### src/rtl/riscv_types.sv
// rtl/riscv_types.sv - shared fp add/sub request type and latency constant
package riscv_types;

   localparam int FP_ADDSUB_LAT   = 3;
   localparam int FP_ADDSUB_TAG_W = 5;

   typedef struct packed {
      logic                       add_sub;
      logic [31:0]                a;
      logic [31:0]                b;
      logic [2:0]                 rm;
      logic [FP_ADDSUB_TAG_W-1:0] tag;
   } fp_addsub_req_t;

endpackage

### src/rtl/fp_addsub_arbiter_rr_arb2.sv
// rtl/fp_addsub_arbiter_rr_arb2.sv - two-port arbiter (rr_arb2)
// FP_ADDSUB_RR_ARB_EN selects round-robin; otherwise port 0 has fixed priority.
module rr_arb2 (
`ifdef FP_ADDSUB_RR_ARB_EN
   input  logic       clk,
   input  logic       rst,
   input  logic       advance,
`endif
   input  logic [1:0] valid,
   output logic [1:0] grant
);

`ifdef FP_ADDSUB_RR_ARB_EN
   // last granted port; resets to 1 so port 0 wins the first contest
   logic last;

   always_ff @(posedge clk or negedge rst) begin
      if (!rst)
         last <= 1'b1;
      else if (advance)
         last <= grant[1];
   end

   always_comb begin
      grant = valid;
      if (valid == 2'b11)
         grant = last ? 2'b01 : 2'b10;
   end
`else
   assign grant = {valid[1] & ~valid[0], valid[0]};
`endif

endmodule

### src/rtl/fp_addsub_arbiter.sv
// rtl/fp_addsub_arbiter.sv - shares one pipelined fadd/fsub unit between two requesters
// Arbitration mode chosen by FP_ADDSUB_RR_ARB_EN (see rr_arb2).
module fp_addsub_arbiter
   import riscv_types::*;
#(
   parameter int NUM_REQ = 2,
   parameter int LAT     = FP_ADDSUB_LAT,
   parameter int TAG_W   = 5
) (
   input  logic                          clk,
   input  logic                          rst,
   input  logic [NUM_REQ-1:0]            req_valid,
   output logic [NUM_REQ-1:0]            req_ready,
   input  logic [NUM_REQ-1:0]            req_add_sub,
   input  logic [NUM_REQ-1:0][31:0]      req_a,
   input  logic [NUM_REQ-1:0][31:0]      req_b,
   input  logic [NUM_REQ-1:0][2:0]       req_rm,
   input  logic [NUM_REQ-1:0][TAG_W-1:0] req_tag,
   input  logic                          flush,
   output logic                          u_p_start,
   output logic                          u_add_sub,
   output logic                          u_en,
   output logic [31:0]                   u_num1,
   output logic [31:0]                   u_num2,
   output logic [2:0]                    u_rm,
   output logic [2:0]                    u_clear,
   input  logic [31:0]                   u_sum,
   input  logic                          u_p_result,
   output logic                          rsp_valid,
   input  logic                          rsp_ready,
   output logic [31:0]                   rsp_sum,
   output logic                          rsp_id,
   output logic [TAG_W-1:0]              rsp_tag,
   output logic                          busy
);

   logic [NUM_REQ-1:0]          grant;
   logic [NUM_REQ-1:0]          arb_valid;
   logic                        grant_en;
   fp_addsub_req_t              sel;
   logic                        sel_id;
   logic [LAT-1:0]              stg_valid;
   logic [LAT-1:0]              stg_id;
   logic [LAT-1:0][TAG_W-1:0]   stg_tag;

   // a stalled response freezes the unit; rst gating keeps req_ready low during reset
   assign rsp_valid = u_p_result & stg_valid[LAT-1];
   assign u_en      = ~(rsp_valid & ~rsp_ready);
   assign grant_en  = u_en & ~flush & rst;
   assign arb_valid = req_valid & {NUM_REQ{grant_en}};

   rr_arb2 u_arb (
`ifdef FP_ADDSUB_RR_ARB_EN
      .clk     (clk),
      .rst     (rst),
      .advance (u_p_start),
`endif
      .valid   (arb_valid),
      .grant   (grant)
   );

   assign req_ready = grant;
   assign u_p_start = |grant;

   always_comb begin
      sel    = '0;
      sel_id = 1'b0;
      for (int i = 0; i < NUM_REQ; i++) begin
         if (grant[i]) begin
            sel.add_sub = req_add_sub[i];
            sel.a       = req_a[i];
            sel.b       = req_b[i];
            sel.rm      = req_rm[i];
            sel.tag     = FP_ADDSUB_TAG_W'(req_tag[i]);
            sel_id      = 1'(i);
         end
      end
   end

   assign u_num1    = sel.a;
   assign u_num2    = sel.b;
   assign u_add_sub = sel.add_sub;
   assign u_rm      = sel.rm;
   assign u_clear   = flush ? 3'b111 : 3'b000;

   // tracks which requester owns each unit stage; flush wins over a stall
   always_ff @(posedge clk or negedge rst) begin
      if (!rst) begin
         stg_valid <= '0;
         stg_id    <= '0;
         stg_tag   <= '0;
      end else if (flush) begin
         stg_valid <= '0;
      end else if (u_en) begin
         stg_valid <= {stg_valid[LAT-2:0], u_p_start};
         stg_id    <= {stg_id[LAT-2:0], sel_id};
         stg_tag   <= {stg_tag[LAT-2:0], TAG_W'(sel.tag)};
      end
   end

   assign rsp_sum = u_sum;
   assign rsp_id  = stg_id[LAT-1];
   assign rsp_tag = stg_tag[LAT-1];
   assign busy    = |stg_valid;

   a_track : assert property (@(posedge clk) disable iff (!rst)
      !(u_p_result && !stg_valid[LAT-1]));

endmodule
### config.mk
export PLATFORM = asap7
export DESIGN_NAME = fp_addsub_arbiter
export DESIGN_NICKNAME = d
export VERILOG_FILES = /design/src/rtl/riscv_types.sv /design/src/rtl/fp_addsub_arbiter_rr_arb2.sv /design/src/rtl/fp_addsub_arbiter.sv
export SDC_FILE = /design/constraint.sdc
export NUM_CORES = 1
export LEC_CHECK = 0
export BUFFER_PORTS_ARGS = -buffer_cell BUFx3_ASAP7_75t_R
export CELL_PAD_IN_SITES_DETAIL_PLACEMENT = 1
export CELL_PAD_IN_SITES_GLOBAL_PLACEMENT = 2
export CORE_MARGIN = 1
export CORE_UTILIZATION = 17
export CORNER = BC
export DETAILED_ROUTE_END_ITERATION = 10
export PLACE_DENSITY = 0.91
export SLEW_MARGIN = 10
export SYNTH_ARGS = -nofsm -noshare
export SYNTH_HDL_FRONTEND = slang
export SYNTH_SLANG_ARGS = --single-unit
### constraint.sdc
# times in ps, capacitances in fF
create_clock -name clk -period 241 [get_ports clk]
set_input_delay 48.2 -clock clk [delete_from_list [all_inputs] [get_ports clk]]
set_output_delay 48.2 -clock clk [all_outputs]
set_load 1 [all_outputs]
* After elaboration in Yosys (flattened, before gate mapping)
Cells that the tools add are included.
** Operators by class
- Equality and inequality tests :: 1
- Multiplexer cells :: 6
- Bitwise logic cells :: 10
- Reductions and logical operators :: 3
** Operators with widths (count)
- two-way mux 73 bit :: 2
- two-way mux 3 bit :: 3
- AND 1 bit :: 5
- inverter 1 bit :: 4
- OR reduction 3 bit :: 1
- AND 2 bit :: 1
- inequality test 2 bit (second input constant) :: 1
- AND reduction 2 bit :: 1
- OR reduction 2 bit :: 1
- two-way mux 1 bit :: 1
** Word-level totals
- Register bits :: 21
- Input bits :: 185
- Output and inout bits :: 115
- Word-level logic and storage cells :: 25

* Logic depth before layout (Yosys ltp)
Gate-level depths: netlist of run 1.
- Depth after elaboration :: 11
- Depth in mapped cells :: 7
- Mapped depth without buffers :: 4

* Hierarchy
Synthesis of run 1 repeated with hierarchy kept, for this count alone.
** Second synthesis, totals
- Cell total of the unflattened synthesis :: 288
- Area total of the unflattened synthesis :: 32.936 um^2
** Modules (own cells, without submodules)
- fp_addsub_arbiter :: instances 1, cells each 285, area an instance 32.659 um^2, seq. area each 7.961 um^2
- rr_arb2 :: instances 1, cells each 3, area an instance 0.277 um^2, seq. area each 0.000 um^2

* Worst setup path before layout of run 1
No wires, ideal clock.
- Kind :: input to output
- Start :: in u_p_result
- End :: out u_num1[13]
- Arrival time :: 165.0 ps
- Required time :: 192.8 ps
- Slack :: 27.8 ps
- Stages on the path :: 7
- Buffers on the path :: 3
- Cell sequence :: INVx1 OA31x2 AND3x4 BUFx6f BUFx6f AO32x1 BUFx2
** RTL lines
- start: declaration :: line fp_addsub_arbiter.sv:28 : input logic u_p_result,
- end: declaration :: line fp_addsub_arbiter.sv:23 : output logic [31:0] u_num1,

* Final worst setup path of run 1
- Start :: reg stg_valid[2]
- End :: out u_num1[6]
** Between the ends
- Longest elaborated chain between the ends :: 9
- Elaborated cells between the ends (all ways) :: 10
- Those cells by class :: mux (2); bitwise (8)
** RTL lines
- start: declaration :: line fp_addsub_arbiter.sv:42 : logic [LAT-1:0] stg_valid;
- start signal: assignment :: line fp_addsub_arbiter.sv:95 : stg_valid <= {stg_valid[LAT-2:0], u_p_start};
- AND 1 bit (*) :: line fp_addsub_arbiter.sv:47 : assign rsp_valid = u_p_result & stg_valid[LAT-1];
- AND 1 bit (*) :: line fp_addsub_arbiter.sv:48 : assign u_en = ~(rsp_valid & ~rsp_ready);
- inverter 1 bit (no line) (*)
- AND 1 bit (*) (2 in series) :: line fp_addsub_arbiter.sv:49 : assign grant_en = u_en & ~flush & rst;
- AND 2 bit (*) :: line fp_addsub_arbiter.sv:50 : assign arb_valid = req_valid & {NUM_REQ{grant_en}};
- inverter 1 bit :: line fp_addsub_arbiter_rr_arb2.sv:30 : assign grant = {valid[1] & ~valid[0], valid[0]};
- AND 1 bit :: line fp_addsub_arbiter_rr_arb2.sv:30
- two-way mux 73 bit (*) :: line fp_addsub_arbiter.sv:69 : if (grant[i]) begin
Mark *: on every way between the ends. The rest lies on a longest branch, timed or not.

==> results of run 1 <==
[synth_stat cells, drive strengths merged]
cell type / count / area share
BUF: 134 / 0.31
AO32: 73 / 0.26
DFFASRHQN: 21 / 0.25
INV: 15 / 0.021
NAND2: 13 / 0.035
OA21: 12 / 0.038
AND2: 7 / 0.019
AOI21: 6 / 0.022
AND3: 3 / 0.012
OA211: 2 / 0.0072
AND4: 1 / 0.0032
AO21: 1 / 0.0027
AO31: 1 / 0.0072
OA31: 1 / 0.0068
OR2: 1 / 0.0027
OR3: 1 / 0.0027
TIEHI: 1 / 0.0014
[through the flow]
step	area (sq um)	hold slack [ps]	setup WS, ps	power (uW)	cells
5_1_grt	48.8	11.0	-12.9	452	529
6_report	48.8	10.9	-16.4	436	529
4_1_cts	48.8	11.0	-4.48	440	529
3_5_place_dp	47.4	40.9	5.69	337	521
3_3_place_gp	47.4	40.7	9.06	333	521
2_1_floorplan	33.1	31.3	27.8	250	313
[kinds of logic after synthesis]
logic type             after synthesis  share of synthesized area
AO/OA/AOI/OAI                       96                      0.348
other                                1                    0.00136
buffers and inverters              149                      0.329
AND/OR/NAND/NOR                     26                     0.0747
flip-flops                          21                      0.247
[critical path, cell delays in order, from the launching register on]
cell         delay, ps
DFFASRHQNx1         47
OA31x2              23
BUFx10              27
AO32x1              35
BUFx3               14
[where the power goes]
part           internal, uW  switching [uW]  total, uW
sequential              123            9.48        133
combinational           131            73.2        205
clock                  57.8            41.2       99.0
total                   313             124        436
[registers in the layout, indices dropped and copies added, names as in the netlist]
| name | cells |
|---|---|
| stg_tag | 10 |
| stg_valid | 3 |
| rsp_tag | 5 |
| stg_id | 3 |
[what timing repair did]
action,in CTS,in global routing
hold endpoints to repair,3,0
cloned,1,0
resized for setup,10,0
hold buffers,1,0
setup endpoints to repair,70,69
setup buffers,2,0
pin swaps,37,3
[metal layers]
layer  track usage  vias up  routed length (microns)
M7               0        -                        0
M6         0.00232        0                        5
M5          0.0212        8                      109
M4          0.0394      154                      201
M3           0.108      325                      523
M2           0.102     1690                      378
M1               -     1231                        -
[layout make-up]
type                    instances  area [sq um]
clock buffers                   4         0.539
fillers                      1041           136
inverters                      15         0.671
multi-input cells             122          13.6
flip-flops and latches         21          7.96
well taps                     100          2.92
tie cells                      21         0.919
repair buffers                246          22.2
[worst max path at each step]
stage	cells after the start	slack, ps	start	end
CTS	5	-4	stg_valid[2]$_DFFE_PN0P_	u_num1[16]
global placement	6	9	u_p_result	u_p_start
global route	5	-13	stg_valid[2]$_DFFE_PN0P_	u_num1[26]
floorplan	7	28	u_p_result	u_num1[13]
detailed placement	7	6	u_p_result	u_num1[6]
finish	4	-16	stg_valid[2]$_DFFE_PN0P_	u_num1[6]
==> metrics.cfg, run 1 <==
[critical_path]
cp.arrival_ps=209
r2r_slack_ps=71
start_kind=flop
r2r_start=stg_valid[2]$_DFFE_PN0P_
worstPathMaxFanout=87
timing.rr.end=stg_valid[0]$_DFFE_PN0P_
crit_type=reg2out
reg2regPathDepth=5
cp-end-kind=output pin
cp.required_ps=193

[routing]
drt_iter0_markers=73
drt_pass1_iterations=2
detail-route-antenna-nets=0
drc=0
via_per_inst=6.44
wl_microns=1220
post_drt_wl_per_cell_microns=2.30
via_count=3408

[power_and_ir_drop]
p_per_area_mw_per_mm2=8940
ir_worst_vdd_uv=3270
cellLeakagePower_uw=0.0305

[die]
initial_core_util=0.174
die_area_sq_um=249
die_w_microns=15.8
core.rowCount=50
coreArea_sq_um=185
die_h_microns=15.8
ioPinCount=300

[timing]
finalHoldViolations=0
rsz0062_at_grt=yes
fin_setup_tns_ps=-443
period_share=1.07
setup_violations=58
fin_crit_ps=257
fmax_mhz=3890
finalMaxSlewViolations=0
setup_slack_ps=-16.4
tightest_slew_ps=92.4
relSlewSlack=0.711
fin_worst_skew_ps=1.85

[placed_design]
io_buffers=235
hpwl_microns=1010
gp_congestion=0.560

[final_layout]
antennaDiodeCount=0
final_cell_mix=BUFx3 (240), AO32x1 (73), DFFASRHQNx1 (21), TIEHIx1 (21), INVx1 (14)
drive_above_1_share=0.643
final_nets=615
utilization=0.264
final_common_cell=BUFx3
area_growth_pct=51.5

[clock_network]
cts_tree=built
clock_sinks=21
clk_path_buf_depth=2
clk_pin_slew_ps=18
cts-root-buf=BUFx4
htree_num_levels=1
cts_buffers=3
clk_latency_ps=39

[synthesis]
ys_seq_area_frac=0.247
synthCells=293
syn_avg_cell_area_sq_um=0.110
ys_ff_latch=21
syn_area_sq_um=32.2
yosysWarningCount=1
synth_cell_types=21

[global_routing]
grt_pass1_vias=3447
overflow=0
grt_usage=0.0554
grt_start_max_net_pins=88
grt_pass1_wl_microns=1790

[worst_hold_path]
hold_class=in2async

[flow_run]
maxCapViolCount=0

[outcome]
violations=negative setup slack
outcome=complete, but fails checks

No activity file was read; power rests on OpenSTA's default activity.
==> run 2, diff against run 1 <==
--- a/config.mk
+++ b/config.mk
@@ -5,11 +5,12 @@
 export SDC_FILE = /design/constraint.sdc
 export NUM_CORES = 1
 export LEC_CHECK = 0
+export ABC_AREA = 1
 export BUFFER_PORTS_ARGS = -buffer_cell BUFx3_ASAP7_75t_R
 export CELL_PAD_IN_SITES_DETAIL_PLACEMENT = 1
 export CELL_PAD_IN_SITES_GLOBAL_PLACEMENT = 2
 export CORE_MARGIN = 1
-export CORE_UTILIZATION = 17
+export CORE_UTILIZATION = 19
 export CORNER = BC
 export DETAILED_ROUTE_END_ITERATION = 10
 export PLACE_DENSITY = 0.91
==> metrics.cfg, run 2 <==
[outcome]
outcome=complete, but fails checks
violations=negative setup slack

[clock_network]
clk_pin_slew_ps=18  ; about the same
cts_tree=built
cts_buffers=3  ; unchanged
clk_path_buf_depth=2  ; unchanged
postCtsHoldBufs=0  ; -1
htree_num_levels=1  ; unchanged
clk_latency_ps=39  ; about the same
cts-root-buf=BUFx4
clock_sinks=21  ; unchanged

[final_layout]
final_common_cell=BUFx3
final_nets=776  ; +26%
area_growth_pct=44.8
largest_reg_flops=10  ; unchanged
drive_above_1_share=0.458  ; -0.186
multiInputGateArea_sq_um=16.5  ; +21%
fillers=1269  ; +22%
final_cell_mix=BUFx3 (249), INVx1 (157), OAI22x1 (68)
seqCellArea_sq_um=7.96  ; unchanged
layoutNonFillerInstCount=696  ; +32%
top_register=stg_tag
antennaDiodeCount=0  ; unchanged

[synthesis]
synth_cell_types=21  ; unchanged
ys_seq_area_frac=0.196  ; -0.0515
synthSimpleGateAreaFrac=0.115  ; +0.0403
synth_area_leaders=OAI22x1 (24%), BUFx2 (22%), DFFASRHQNx1 (20%)
syn_area_sq_um=40.7  ; +26%
yosysWarningCount=1  ; unchanged
ys_ff_latch=21  ; unchanged
async_flop_share=1.00  ; unchanged
synthCells=433  ; +48%
syn_avg_cell_area_sq_um=0.0940  ; -15%
yosysTopAreaCell=OAI22x1
synthFlopType=DFFASRHQNx1
yosys.area_share.xor_xnor=0  ; unchanged
yosysMostFrequentCell=INVx1
synth-compound-area-share=0.290  ; -0.0582
netlist.area_leader.share=0.244  ; -0.0528
synth_common_cells=INVx1 (158), BUFx2 (123), OAI22x1 (68)
synth_comb_area_leader=buffers and inverters
synth_adder_area_share=0  ; unchanged

[die]
coreArea_sq_um=209  ; +13%
die_w_microns=16.6  ; +5.5%
die_h_microns=16.6  ; +5.5%
core.rowCount=53  ; +6.0%
initial_core_util=0.195  ; +0.0211
ioPinCount=300  ; unchanged
die_area_sq_um=277  ; +11%

[power_and_ir_drop]
cellLeakagePower_uw=0.0335  ; +9.9%
p_per_area_mw_per_mm2=7130  ; -20%
ir_worst_vdd_uv=2000  ; -39%

[worst_hold_path]
hold_class=in2reg

[timing]
setup_slack_ps=-22.8  ; -6.41 ps
period_share=1.09  ; +0.0266
fmax_mhz=3790  ; -2.4%
finalMaxSlewViolations=0  ; unchanged
fin_hold_ws_ps=21.5  ; +10.7 ps
tightest_slew_ps=50.2  ; -42.3 ps
rsz0062_at_grt=yes
fin_worst_skew_ps=2.00  ; +0.145 ps
relSlewSlack=0.843  ; +0.132
fin_crit_ps=264  ; +6.41 ps
finalHoldViolations=0  ; unchanged
setup_violations=71  ; +22%

[critical_path]
path_cells=INVx1 > NAND2x1 > OAI21x1 > NOR2x2 > NAND2x2 > BUFx6f > OAI22x1 > BUFx3
cp_top_family=buffers and inverters
crit_path_top_delay_cell=DFFASRHQNx1
crit_buf_inv=3  ; +1
worstPathMaxFanout=13  ; -85%
cp-end-kind=output pin
cp.arrival_ps=216  ; +6 ps
crit_type=reg2out
max_stage_delay_ps=41  ; -6 ps
start_kind=flop
cp.required_ps=193  ; about the same

[global_routing]
grt_usage=0.0539  ; -0.00150
grt_start_max_net_pins=24  ; -73%
grt_pass1_vias=3904  ; +13%
grt_pass1_wl_microns=1930  ; +7.6%
overflow=0  ; unchanged

[routing]
via_per_inst=5.21  ; -19%
detail-route-antenna-nets=0  ; unchanged
post_drt_wl_per_cell_microns=1.79  ; -22%
wl_microns=1250  ; +2.6%
drc=0  ; unchanged
drt_pass1_iterations=3  ; +1
via_count=3623  ; +6.3%
drt_iter0_markers=77  ; +5.5%

[placed_design]
hpwl_microns=1140  ; +13%
gp_congestion=0.587  ; +4.9%
io_buffers=235  ; unchanged
dp_cells=689  ; +32%

[flow_run]
maxCapViolCount=0  ; unchanged

-- run 2: layout make-up --
type,instances,area share
Sequential cell,21,0.135
Timing Repair Buffer,259,0.393
Multi-Input combinational cell,127,0.279
Inverter,158,0.117
Clock buffer,3,0.00519
Clock inverter,1,0.00148
Tie cell,21,0.0156
Tap cell,106,0.0524
-- run 2: what timing repair did --
item / in CTS / in global routing
gates resized for setup: 9 / 0
endpoints found under the setup margin: 71 / 71
setup buffers: 1 / 2
-- run 2: metrics by stage --
step           utilization  worst slack (ps)  setup TNS (ps)  area, sq um  total power (uW)
2_1_floorplan            -              2.39               0         41.6               252
3_3_place_gp         0.278              9.16               0         58.0               347
3_5_place_dp         0.278              5.92               0         58.0               349
4_1_cts              0.282             -23.1           -1508         58.8               425
5_1_grt              0.283             -33.1           -2176         58.9               439
6_report             0.283             -22.8           -1424         58.9               420
-- run 2: cells by family (layout without fill, tap and decap cells) --
kind of cell | Yosys count | after routing
compound gates | 88 | 88
buf+inv | 284 | 421
flops | 21 | 21
other cells | 1 | 21
simple gates | 39 | 39
-- run 2: metal layers --
metal	GRT usage	routed length [microns]
M7	0	0
M6	0.00587	11
M5	0.0339	150
M4	0.0422	196
M2	0.0911	373
M3	0.0977	516
-- run 2: power by group --
part / internal [uW] / leakage, uW / switching (uW)
logic: 132 / 0.0310 / 101
clock network: 32.6 / 0.000294 / 43.0
registers: 106 / 0.00225 / 6.66
-- run 2: worst paths after layout --
kind | start | to | slack, ps | cells past startpoint
setup / recovery | stg_valid[2]$_DFFE_PN0P_ | u_num1[14] | -23 | 8
hold / removal | req_tag[7] | stg_tag[2]$_DFFE_PN0P_ | 22 | 3
setup reg to reg | stg_valid[2]$_DFFE_PN0P_ | stg_valid[0]$_DFFE_PN0P_ | 61 | 8
hold reg to reg | stg_id[0]$_DFFE_PN0P_ | stg_id[0]$_DFFE_PN0P_ | 40 | 1
max in group asynchronous | rst | stg_tag[6]$_DFFE_PN0P_ | 207 | 2
min in group asynchronous | rst | rsp_tag[4]$_DFFE_PN0P_ | 23 | 2
-- run 2: tightest hold or removal path, stage by stage --
cell     delay, ps
BUFx3           10
NAND3x1          9
NAND3x1          6
